## src/rtl/mux2_share_arb.sv

```systemverilog
// mux2_share_arb: round-robin owner selection for one shared 2:1 inverting
// mux lane. The select only moves on the edge that hands the lane to a new
// owner, and every release is followed by an idle turnaround with both
// grants low. A hold limit stops one requester from starving the other.
module mux2_share_arb #(
  parameter int MAXHOLD = 8,
  parameter int GAP     = 1
) (
  input  logic       CLK,
  input  logic       RST,
  input  logic       REQA,
  input  logic       REQB,
  input  logic       LASTA,
  input  logic       LASTB,
  output logic       GNTA,
  output logic       GNTB,
  output logic       SEL,
  output logic       BUSY,
  output logic       PREEMPT,
  output logic [7:0] HOLDCNT
);

  typedef enum logic [1:0] {
    IDLE  = 2'd0,
    OWN_A = 2'd1,
    OWN_B = 2'd2,
    TURN  = 2'd3
  } state_t;

  localparam logic [7:0] MAX_CNT  = 8'(MAXHOLD);
  localparam logic [3:0] GAP_LOAD = 4'(GAP - 1);

  state_t     state;
  logic [3:0] gap_cnt;
  logic       last_b;
  logic       hold_full;

  assign hold_full = (HOLDCNT == MAX_CNT);

  // Arbitration FSM; every output is updated here so all of them are registered.
  always_ff @(posedge CLK or posedge RST) begin
    if (RST) begin
      state   <= IDLE;
      gap_cnt <= 4'd0;
      last_b  <= 1'b1;
      GNTA    <= 1'b0;
      GNTB    <= 1'b0;
      SEL     <= 1'b0;
      BUSY    <= 1'b0;
      PREEMPT <= 1'b0;
      HOLDCNT <= 8'd0;
    end else begin
      PREEMPT <= 1'b0;
      case (state)
        IDLE: begin
          if (REQA && (!REQB || last_b)) begin
            state   <= OWN_A;
            GNTA    <= 1'b1;
            SEL     <= 1'b0;
            last_b  <= 1'b0;
            HOLDCNT <= 8'd1;
            BUSY    <= 1'b1;
          end else if (REQB) begin
            state   <= OWN_B;
            GNTB    <= 1'b1;
            SEL     <= 1'b1;
            last_b  <= 1'b1;
            HOLDCNT <= 8'd1;
            BUSY    <= 1'b1;
          end else begin
            BUSY    <= 1'b0;
          end
        end
        OWN_A: begin
          if (LASTA || !REQA || (hold_full && REQB)) begin
            state   <= TURN;
            GNTA    <= 1'b0;
            HOLDCNT <= 8'd0;
            gap_cnt <= GAP_LOAD;
            PREEMPT <= !LASTA && REQA;
          end else if (!hold_full) begin
            HOLDCNT <= HOLDCNT + 8'd1;
          end
        end
        OWN_B: begin
          if (LASTB || !REQB || (hold_full && REQA)) begin
            state   <= TURN;
            GNTB    <= 1'b0;
            HOLDCNT <= 8'd0;
            gap_cnt <= GAP_LOAD;
            PREEMPT <= !LASTB && REQB;
          end else if (!hold_full) begin
            HOLDCNT <= HOLDCNT + 8'd1;
          end
        end
        TURN: begin
          if (gap_cnt == 4'd0) begin
            state <= IDLE;
            BUSY  <= 1'b0;
          end else begin
            gap_cnt <= gap_cnt - 4'd1;
          end
        end
        default: begin
          state <= IDLE;
          GNTA  <= 1'b0;
          GNTB  <= 1'b0;
          BUSY  <= 1'b0;
        end
      endcase
    end
  end

endmodule

```

## config.mk

```make
export PLATFORM = ihp-sg13g2
export DESIGN_NAME = mux2_share_arb
export DESIGN_NICKNAME = d
export VERILOG_FILES = /design/src/rtl/mux2_share_arb.sv
export SDC_FILE = /design/constraint.sdc
export NUM_CORES = 1
export LEC_CHECK = 0
export BUFFER_PORTS_ARGS = -buffer_cell sg13g2_buf_2
export CAP_MARGIN = 40
export CORE_MARGIN = 20
export CORE_UTILIZATION = 40
export DETAILED_ROUTE_END_ITERATION = 10
export PLACE_DENSITY = 0.59
export RECOVER_POWER = 100
export SETUP_SLACK_MARGIN = 0.1
export SKIP_CTS_REPAIR_TIMING = 1
export SLEW_MARGIN = 15
export SYNTH_ARGS = -nofsm -noshare
export SYNTH_HDL_FRONTEND = slang
export SYNTH_SLANG_ARGS = --single-unit
```

## constraint.sdc

```tcl
create_clock -name CLK -period 2.2 [get_ports CLK]
set_input_delay 0.44 -clock CLK [delete_from_list [all_inputs] [get_ports CLK]]
set_output_delay 0.44 -clock CLK [all_outputs]
set_load 0.01 [all_outputs]
```

==> summary by stage, run 1 <==
Worst setup path
The critical path in this run is classified as flop to flop. The signal on the critical path passes through nor4_1 -> nand4_1 -> a22oi_1 -> buf_1 -> nand2b_1 -> a21o_1. The worst register-to-register path ends at gap_cnt[1]. Of all nets on the critical path, the largest fanout is 8. The arrival time of data at the critical path endpoint is 1.50 ns. The worst setup path is captured at a flop.

Among all stages on the critical path, the largest delay is contributed by nor4_1. The setup slack of the most critical reg-to-reg path is 0.78 ns. The worst setup path is launched from a flop.

The data required time at the worst endpoint is 2.28 ns. The logic depth of the worst register-to-register path is 6. The largest single stage delay on the critical path is 0.28 ns. The startpoint identified for the worst register-to-register timing path is HOLDCNT[6].

CTS
After clock tree synthesis, the clock-pin slew on the worst setup and hold paths is 0.04 ns. The clock tree root buffer cell is buf_4. The longest clock path from root to sink contains 2 buffers. TritonCTS built the clock tree. The insertion delay of the later-clocked pin in the worst-skew pair is 0.19 ns. The tree built by TritonCTS fans out to 20 sinks.

Buffers inserted during clock tree synthesis total 5. The number of H-tree branching levels is 2.

Timing
The final count of negative-setup-slack endpoints is 0. The setup TNS after final layout is 0 ns. The final count of pins violating max slew was 0.

Setup repair after global routing left no endpoint under its margin. At the pin with the least slew margin, the transition time is 0.397 ns. The relative slew slack is 84.2%. After layout, the minimum clock period comes to 1.42 ns. The final worst slack is 0.777 ns. The number of endpoints with negative hold slack in the final report came to 0. The upper clock frequency limit is 703 MHz. The final setup skew is 0.00325 ns. The number of max-fanout violations in the final report is 0. The tightest hold path in the finished design has a slack of 0.282 ns. The final worst-path cycle share is 64.7%.

Yosys
After synthesis the netlist holds a flip-flop and latch count of 20. After synthesis the cells add up to 2030 µm². The XOR/XNOR share of the synthesized area is 0%. The synthesized netlist net count is 133. For this run, the number of Yosys warnings is 1.

After synthesis, the share of cell area in mux cells is 0%. After Yosys synthesis, and, or, nand and nor cells account for 25.4% of the synthesized area. The average cell area after synthesis is 16.0 µm².

The share of the synthesized area in compound gates (AO/OA/AOI/OAI) is 18.9%. In the synthesized netlist, the number of instances is 127. After synthesis, the netlist uses 23 different library cells. After synthesis, the largest family of logic cells by area is simple AND/OR/NAND/NOR gates.

For this run, the register share of the synthesized area comes to 48.2%. The most used flip-flop cell after synthesis is dfrbpq_1.

Final layout
The fraction of layout cells with a size suffix above 1 is 7.14%. The leading cell type in the layout, fill and taps excluded is buf_1. The number of antenna diodes is 0. The library cells used most frequently in the layout, excluding fill and tap cells, are buf_1 (22), dfrbpq_1 (20), inv_1 (12).

The final net count is 162. The finished layout holds 154 standard cells, fillers aside. The layout overhead on the synthesized area is 8.48%.

Global routing
Global routing finished with a remaining overflow of 0. For this run, the total global-route usage over all layers was measured as 4.00%. The maximum number of pins on one net before global-route repair is 9.

The number of antenna violations at the first check in global routing is 0. The via count of the first global-routing pass is 910. The first global-routing pass estimated 5360 µm of wire.

Floorplanning
The die extent in x is 111 µm. The tapcell count is 0. The total area inside the core boundary comes to 4830 µm².

The y dimension of the die is 111 µm. The row count is 18. The initial cell density of the core is 42.0%. 19 I/O pins were placed. The overall die area is 12400 µm².

Placed design
At the placement stage, the worst setup path has a slack of 0.747 ns. Buffers placed on the I/O ports in this run total 18. The number of placed instances, taps included, is 149. Summed over all nets, the half-perimeter wirelength after detailed placement is 2610 µm.

The routability congestion estimate is 0.476.

Route
Summed over all layers, the routed wires come to 3330 µm. The routed via count is 952. In the routed design, unresolved DRC markers number 0. The first TritonRoute pass finished after 4 iterations. The detail route stage leaves a number of antenna-violating nets equal to 0. After detailed routing, the average wire length per cell comes to 21.6 µm. In the routed layout, each cell is associated on average with a via count of 6.18. The number of DRC markers in iteration 0 is 53.

Worst hold path
The worst hold path was traced through 2 stages. The min-delay analysis places its worst path in the category flop to flop. The worst min-delay path endpoint is gap_cnt[3]. In this run the most critical hold path is launched from gap_cnt[3].

Power and ir drop
The net switching share of the total power is 28.8%. Cell internal power was estimated by the tool at 864 µW. In this run, the clock network consumes 13.0% of the power. For this design the static power due to leakage is 0.170 µW. The reported net switching power is 350 µW. Across the VDD grid, the largest voltage drop is 2.78 mV.

The share of total power dissipated in combinational logic is 30.6%. The power per standard cell area is 550 nW/µm². The share of power burned in registers is 56.5%.

Run
Max-cap violations in this run came to 0.

Run status
The flow ran to the end, and the final reports show no timing, DRC or antenna violations.
flip-flops by register name (all words and copies together) (netlist names):
| register | count |
|---|---|
| SEL | 1 |
| GNTA | 1 |
| state | 2 |
| gap_cnt | 4 |
| GNTB | 1 |
| last_b | 1 |
| HOLDCNT | 8 |
| PREEMPT | 1 |
| BUSY | 1 |
kinds of logic after synthesis:
kind of cell           count (synthesis)
AND/OR/NAND/NOR                       55
AO/OA/AOI/OAI                         36
flip-flops                            20
buffers and inverters                 16
worst max path at each step:
stage	depth (start not counted)	from	to
after floorplan	7	REQA	HOLDCNT[1]
after global placement	7	REQA	HOLDCNT[4]
after detailed placement	7	REQA	HOLDCNT[6]
after CTS	6	HOLDCNT[6]	gap_cnt[1]
after global routing	6	HOLDCNT[6]	gap_cnt[1]
final	6	HOLDCNT[6]	gap_cnt[1]
power groups by stage:
stage / Clock, µW / Combinational, µW / Sequential, µW
2_1_floorplan: 0 / 303 / 696
3_3_place_gp: 0 / 386 / 693
3_5_place_dp: 0 / 388 / 694
4_1_cts: 162 / 390 / 688
5_1_grt: 175 / 422 / 698
6_report: 158 / 371 / 685
metal layers:
layer | vias to the layer above | track usage [%] | wire length (µm) | part of all wire (%)
Metal5 | - | 0 | 0 | 0
Metal4 | 0 | 0 | 32 | 0.96
Metal3 | 10 | 5.87 | 1350 | 41
Metal2 | 419 | 10.8 | 1940 | 58
Metal1 | 523 | - | - | -
layout make-up:
class	count	area (µm²)
Inverter	12	65.3
Clock buffer	5	72.6
Multi-Input combinational cell	91	891
Timing Repair Buffer	26	196
Fill cell	310	2630
Sequential cell	20	980
synth_stat cells, drive strengths merged, types with 4 or more instances:
| library cell | instances | share of area, % |
|---|---|---|
| a22oi | 4 | 2.1 |
| nor4 | 5 | 3.8 |
| nor2 | 10 | 3.6 |
| inv | 12 | 3.2 |
| dfrbpq | 20 | 48 |
| nor3 | 11 | 4.9 |
| nand2 | 8 | 2.9 |
| a21o | 11 | 6.9 |
| a21oi | 11 | 5.2 |
| and2 | 6 | 2.7 |
| buf | 4 | 4.2 |
| o21ai | 9 | 4.0 |
metrics by stage:
step / area [µm²] / util, % / power, µW
finish: 2200 / 45.6 / 1210
CTS: 2240 / 46.4 / 1240
floorplan: 2030 / - / 999
global placement: 2170 / 44.9 / 1080
detailed placement: 2170 / 44.9 / 1080
global route: 2200 / 45.6 / 1290
critical path, delay by kind of cell (launching register included):
kind / cells / cell delay, ns
AOI/OAI and AO/OA: 2 / 0.30
buffers and inverters: 1 / 0.19
DFF: 1 / 0.21
and+or+nand+nor: 3 / 0.61
No activity file was read; power rests on OpenSTA's default activity.
==> inputs of run 2 (changes only) <==
--- a/config.mk
+++ b/config.mk
@@ -5,12 +5,13 @@
 export SDC_FILE = /design/constraint.sdc
 export NUM_CORES = 1
 export LEC_CHECK = 0
+export ABC_AREA = 1
 export BUFFER_PORTS_ARGS = -buffer_cell sg13g2_buf_2
 export CAP_MARGIN = 40
 export CORE_MARGIN = 20
 export CORE_UTILIZATION = 40
 export DETAILED_ROUTE_END_ITERATION = 10
-export PLACE_DENSITY = 0.59
+export PLACE_DENSITY = 0.62
 export RECOVER_POWER = 100
 export SETUP_SLACK_MARGIN = 0.1
 export SKIP_CTS_REPAIR_TIMING = 1
==> constraint.sdc (replaced) <==
create_clock -name CLK -period 1.2 [get_ports CLK]
set_input_delay 0.24 -clock CLK [delete_from_list [all_inputs] [get_ports CLK]]
set_output_delay 0.24 -clock CLK [all_outputs]
set_load 0.01 [all_outputs]
==> run 2 against run 1 <==
Effect of this change: combinational power up 65%; count of clock-buffer cells in the layout did not move; wire length increased by 2.1%; maximum frequency increased by 39%; area after synthesis up 0.18%; core utilization is 1.2 points higher; sequential share of layout area down 1.2 points; critical path type unchanged; critical endpoint is now HOLDCNT[0].
==> summary by stage, run 2 <==
Run status
The run finished with clean final reports.

Timing
The setup TNS after final layout is 0 ns. The number of max-fanout violations in the final report came to 0. The final count of pins violating max slew is 0. The relative slew slack is 90.9%. At the pin with the least slew margin, the transition time is 0.228 ns. The final count of negative-setup-slack endpoints is 0. The final worst-path cycle share is 85.5%. The number of endpoints with negative hold slack in the final report was 0. The final setup skew is 0.00327 ns. Setup repair after global routing left no endpoint under its margin. The time the final worst path needs with I/O delays and setup is 1.03 ns.

Derived from the worst setup path, the maximum achievable clock frequency is 975 MHz. The final worst slack is 0.174 ns.

Final layout
The largest registers in the layout are HOLDCNT x8, gap_cnt x4, state x2. The register with the most flip-flops in the layout has 8 of them. Counting flops per register, the top entry is HOLDCNT.

The library cells used most frequently in the layout, excluding fill and tap cells, are nand2_1 (38), dfrbpq_1 (20), inv_1 (17), buf_1 (17), o21ai_1 (11). The leading cell type in the layout, fill and taps excluded is nand2_1. In the final layout, the share of cells above drive strength 1 is 17.9%. At the end of the flow, the number of nets in the layout was 176. The area growth from synthesis to layout is 11.2%. 0 antenna diodes ended up in the layout.

CTS
The clock tree synthesis step divided the H-tree into 2 levels. The clock tree root buffer cell is buf_4. The clock drives 20 sinks.

The clock tree from TritonCTS is built. The clock-pin slew of the registers on the worst-case setup and hold paths is 0.04 ns. The maximum number of buffers from clock root to sink is 2.

The insertion delay of the later-clocked pin in the worst-skew pair is 0.19 ns. Buffers inserted during clock tree synthesis total 5.

Placed design
The pre-CTS setup slack is 0.144 ns. The detailed placement HPWL is 2700 µm. The number of input and output port buffers inserted is 18. The routability congestion estimate is 0.483.

Worst hold path
The class of the tightest hold or removal check is input pin to flop. The worst hold path depth is 3.

Worst setup path
The worst setup path is launched from a flop. Of all nets on the critical path, the largest fanout is 8. For flop-to-flop paths, the worst setup slack is 0.17 ns. The logic depth of the worst register-to-register path is 7. Data on the critical path is required at its endpoint by 1.27 ns. The arrival time of data at the critical path endpoint is 1.09 ns. The endpoint class of the critical path is a flop. The worst flop-to-flop path endpoint is HOLDCNT[0]. The most critical setup path has its endpoint at HOLDCNT[0]. The start-to-end type of the worst setup path is flop to flop.

The worst register-to-register path begins at state[1]. Tracing the worst setup path back leads to its startpoint at state[1].

Route
Signal routing reaches up to Metal4. The remaining antenna violation count is 0. The routed layout has 925 vias.

For this block, wires on Metal2 add up to 1950 µm. Wire segments on Metal4 add up to 9 µm in the final route. The first TritonRoute pass finished after 4 iterations.

The final layout contains routed wiring with a total length of 3400 µm. In the routed design, unresolved DRC markers number 0. The detail-routed net length per standard cell is 20.2 µm.

The number of DRC markers in iteration 0 is 42. The average vias per placed instance is 5.51. The detailed-routed wire length on Metal3 is 1440 µm.

Floorplanning
The tapcell count is 0. The y dimension of the die is 111 µm. In this run the horizontal extent of the chip is 111 µm.

The number of placed I/O pins is 19. Row generation in the floorplan step produced 18 rows. The initial cell density of the core is 42.1%. The die covers 12400 µm².

The core outline area is 4830 µm².

Yosys
The cell area that synthesis handed to floorplanning was 2040 µm². In the post-synthesis netlist, the cell with the most instances is nand2_1. The commonest cells after synthesis are nand2_1 (38), dfrbpq_1 (20), inv_1 (18), o21ai_1 (11).

The fraction of post-synthesis cell area in the top cell type by area is 48.1%. The most area-hungry cell type in the Yosys netlist is dfrbpq_1. After synthesis the netlist holds a flip-flop and latch count of 20.

The most used flip-flop cell after synthesis is dfrbpq_1. The average cell area after synthesis is 14.4 µm². After synthesis, the netlist uses 20 different library cells. The total number of yosys warnings is 1.

After synthesis, flip-flops and latches occupy 48.1% of the total area. Sorting the synthesized cells by area gives the leading types as dfrbpq_1 (48%), nand2_1 (14%), o21ai_1 (4.9%), inv_1 (4.8%), nand2_2 (4.3%). The count of mapped cells out of synthesis is 141. The synthesized netlist net count is 147.

Global routing
The via count of the first global-routing pass is 931. The remaining global-route overflow is 0. The number of antenna violations at the first check in global routing came to 0.

The overall routing resource usage is 4.11%. The first global-routing pass estimated 5490 µm of wire. The maximum number of pins on one net before global-route repair is 9.

Power and ir drop
For this design the ratio of total power to cell area is 946 nW/µm². The worst supply voltage drop on vdd is 6.35 mV. The total power after layout is 2140 µW.

The static leakage power is 0.165 µW.

Run
The tool flagged a number of max-cap violations equal to 0.
[run 2: changes by cell type in the layout (fill, tap and decap cells not counted), sizes merged, moves of 5 or more]
cell,change
nand2,+38
a21o,-8
inv,+8
a21oi,-6
and2,-6
nor3,-6
nor4,-5
xnor2,+5
[run 2: metrics by stage]
step	instances	area, µm²	hold slack, ns	utilization, %
after floorplan	141	2040	0.276	-
after global placement	163	2230	0.289	46.2
after detailed placement	163	2230	0.299	46.2
after CTS	168	2300	0.266	47.7
after global routing	168	2260	0.271	46.8
final	168	2260	0.270	46.8
[run 2: area by class of cell]
| cell class | count | area, µm² |
|---|---|---|
| fillers | 321 | 2570 |
| repair buffers | 22 | 169 |
| clock buffers | 5 | 72.6 |
| inverters | 20 | 118 |
| flip-flops and latches | 20 | 980 |
| multi-input cells | 101 | 925 |
[run 2: worst min path at each step]
| stage | startpoint | to | slack (ns) |
|---|---|---|---|
| 2_1_floorplan | gap_cnt[3] | gap_cnt[3] | 0.28 |
| 3_3_place_gp | gap_cnt[3] | gap_cnt[3] | 0.29 |
| 3_5_place_dp | GNTA | GNTA | 0.30 |
| 4_1_cts | REQA | PREEMPT | 0.27 |
| 5_1_grt | REQA | PREEMPT | 0.27 |
| 6_report | REQA | PREEMPT | 0.27 |
[run 2: logic make-up after synthesis]
group / synth area share (%)
flops: 48.1
compound gates: 9.00
xor+xnor: 3.57
simple gates: 33.6
buf+inv: 5.70
[run 2: metal layers]
layer | global-route usage [%] | vias up
Metal1 | - | 514
Metal2 | 11.0 | 406
Metal3 | 6.10 | 5
Metal4 | 0 | 0
Metal5 | 0 | -
[run 2: report_power, final]
| part | switching, µW | internal [µW] |
|---|---|---|
| registers | 86.5 | 1150 |
| logic | 375 | 236 |
| clock network | 144 | 153 |
[run 2: critical path, cell delays in order, from the launching register on]
cell      delay (ns)
dfrbpq_1        0.21
inv_2           0.06
nand2_1         0.07
nor3_1          0.20
nand2_2         0.13
nand2_2         0.11
nand2_1         0.07
a21oi_1         0.06
==> inputs of run 3 (changes only) <==
--- a/config.mk
+++ b/config.mk
@@ -11,10 +11,11 @@
 export CORE_MARGIN = 20
 export CORE_UTILIZATION = 40
 export DETAILED_ROUTE_END_ITERATION = 10
-export PLACE_DENSITY = 0.62
+export PLACE_DENSITY = 0.59
 export RECOVER_POWER = 100
 export SETUP_SLACK_MARGIN = 0.1
 export SKIP_CTS_REPAIR_TIMING = 1
+export SKIP_LAST_GASP = 1
 export SLEW_MARGIN = 15
 export SYNTH_ARGS = -nofsm -noshare
 export SYNTH_HDL_FRONTEND = slang
==> constraint.sdc (replaced) <==
create_clock -name CLK -period 1.1 [get_ports CLK]
set_input_delay 0.22 -clock CLK [delete_from_list [all_inputs] [get_ports CLK]]
set_output_delay 0.22 -clock CLK [all_outputs]
set_load 0.01 [all_outputs]
==> run 3 against run 2 <==
Effect of this change: worst setup slack worse by 0.091 ns; core utilization is 4.5 points higher; clock power is 11% higher; register-to-register slack worse by 0.09 ns; sequential share of layout area is 3.5 points lower; power is 18% higher; cell area is 9.6% higher; die area stayed put; largest power group unchanged.
==> summary by stage, run 3 (synthesis gave the netlist of run 2 again) <==
Global routing
The total overflow left after global routing is 0. The via count of the first global-routing pass came to 1018. Entering global routing, the biggest net connects 9 pins. The number of antenna violations at the first check in global routing came to 0. The first global-routing pass estimated 5800 µm of wire.

For this run, the total global-route usage over all layers was measured as 4.32%.

Route
The routed via count is 1017. After detailed routing, the number of vias per cell comes to 5.53. The number of DRC markers in iteration 0 is 57. The first TritonRoute pass finished after 4 iterations.

The number of remaining DRC errors is 0. The routed wire length is 3630 µm. Dividing the detail-routed wire length by the instance count gives 19.7 µm. The count of nets left with antenna violations once routing finished came out at 0.

Final layout
The register with the most flip-flops in the layout has 8 of them. The repair_antennas step left the layout with diodes totalling 0. The net count of the finished layout is 192.

The filler cells instantiated in the layout total 307. The fraction of layout cells with a size suffix above 1 is 31.0%. The largest registers in the layout are HOLDCNT x8, gap_cnt x4, state x2. The register containing the most flip-flops in the final layout is HOLDCNT. From synthesis to final layout, the design area changed by 21.9%. Leaving out fill and tap cells, the most frequent cell in the layout is nand2_1. In the layout the commonest cells are nand2_1 (29), buf_1 (22), inv_1 (18). With fillers left out, the area of the finished cells amounts to 2480 µm².

Worst setup path
The start point of the critical path is HOLDCNT[3]. The worst setup path is launched from a flop. The data required time at the worst endpoint is 1.16 ns. For flop-to-flop paths, the worst setup slack is 0.08 ns. The arrival time of data at the critical path endpoint is 1.08 ns. The worst setup path is captured at a flop.

The worst setup path is of the flop to flop kind. In this run the worst path has a maximum fanout of 8. The startpoint of the lowest-slack register-to-register path is HOLDCNT[3].

Worst hold path
The worst hold path begins at REQA. In this run the worst hold path is classified as input pin to flop.

Floorplanning
The floorplan step defined a die boundary enclosing 12400 µm². The tapcell count is 0. In this run the count of I/O pins placed on the die edge is 19.

After floorplanning, the core was sized to cover 4830 µm². The floorplan step set the die height to 111 µm. The die extent in x is 111 µm. The initial cell density of the core is 42.1%. The row count is 18.

Timing
The worst path in the final design needs a cycle of 1.02 ns, including I/O delays and setup. The final setup skew is 0.00605 ns. Setup repair after global routing could not meet its margin everywhere. The setup TNS after final layout is 0 ns. After layout, the worst setup slack is 0.0837 ns. Static timing analysis puts the maximum clock frequency at 984 MHz. At the pin with the least slew margin, the transition time is 0.235 ns. The final critical path takes up 92.4% of the cycle. The final count of negative-setup-slack endpoints is 0. The final count of pins violating max slew came to 0. The number of max-fanout violations in the final report is 0. The number of endpoints with negative hold slack in the final report was 0.

Headroom to the max-slew limit came out at 90.6%.

CTS
The number of clock sinks is 20. The insertion delay of the later-clocked pin in the worst-skew pair is 0.19 ns. The cell sitting at the root of the clock tree is a buf_4. The number of CTS-inserted buffers is 5.

The H-tree was split into 2 levels. After clock tree synthesis, the clock-pin slew on the worst setup and hold paths is 0.04 ns. The clock tree from TritonCTS is built.

The maximum number of buffers from clock root to sink is 2.

Power and ir drop
The cell internal power dissipation is 1800 µW. The reported net switching power is 725 µW. The worst supply voltage drop on vdd is 16.2 mV. Per report_power, the sequential group accounts for 53.9% of the total.

The static leakage power is 0.154 µW. Of the total power, the clock network draws 13.1%. The logic gate share of total power is 33.1%. The power per standard cell area is 1020 nW/µm². The net switching share of the total power is 28.7%.

Placed design
During placement, the flow inserted port buffers numbering 18. In this run the cell area measured after placement is 2250 µm². The congestion estimate from routability-driven global placement came to 0.463. The detailed placement HPWL is 2680 µm. The pre-CTS setup slack is 0.0435 ns.

Run
The total of max-cap violations is 0.

Run status
The flow ran to the end, and the final reports show no timing, DRC or antenna violations.
## run 3: cell count changes in the layout (fill, tap and decap cells not counted), sizes merged
cell,previous run,this run
buf,27,43
## run 3: cell type report
cell class,count,area (µm²),share of cell area (%)
Multi-Input combinational cell,101,982,39.5
Sequential cell,20,987,39.8
Clock buffer,5,72.6,2.92
Timing Repair Buffer,38,325,13.1
Inverter,20,116,4.68
## run 3: layer usage
| layer | wire length (µm) | GRT usage, % | vias up |
|---|---|---|---|
| Metal5 | 0 | 0 | - |
| Metal4 | 63 | 0 | 0 |
| Metal3 | 1490 | 6.78 | 9 |
| Metal2 | 2080 | 11.1 | 465 |
| Metal1 | - | - | 543 |
## run 3: path summary, 6_finish.rpt
| kind | endpoint | depth (start not counted) |
|---|---|---|
| worst max-delay path | HOLDCNT[5] | 9 |
| worst min-delay path | PREEMPT | 3 |
| worst max register to register | HOLDCNT[5] | 9 |
| worst min register to register | GNTA | 2 |
| max in group asynchronous | GNTB | 3 |
| min in group asynchronous | HOLDCNT[1] | 2 |
## run 3: stage by stage
stage | cells | hold WS [ns] | utilization (%) | total power [µW]
after global routing | 184 | 0.239 | 51.4 | 2700
after CTS | 171 | 0.223 | 48.0 | 2400
final | 184 | 0.227 | 51.4 | 2520
after floorplan | 141 | 0.276 | - | 1840
after detailed placement | 166 | 0.289 | 46.5 | 2070
after global placement | 166 | 0.290 | 46.5 | 2070
## run 3: power by group through the flow
| stage | registers [µW] | logic (µW) | clock network [µW] |
|---|---|---|---|
| 2_1_floorplan | 1370 | 474 | 0 |
| 3_3_place_gp | 1350 | 717 | 0 |
| 3_5_place_dp | 1350 | 714 | 0 |
| 4_1_cts | 1340 | 717 | 340 |
| 5_1_grt | 1380 | 950 | 369 |
| 6_report | 1360 | 834 | 329 |
## run 3: worst max-delay path, stage by stage, from the launching register on
cell and delay [ns]:
dfrbpq_1 0.21, inv_4 0.04, nor2_2 0.05, nand2_2 0.05
nor2_2 0.10, nand2_2 0.08, nand2_2 0.06, nand2_2 0.15
nand2_2 0.06, o21ai_1 0.08
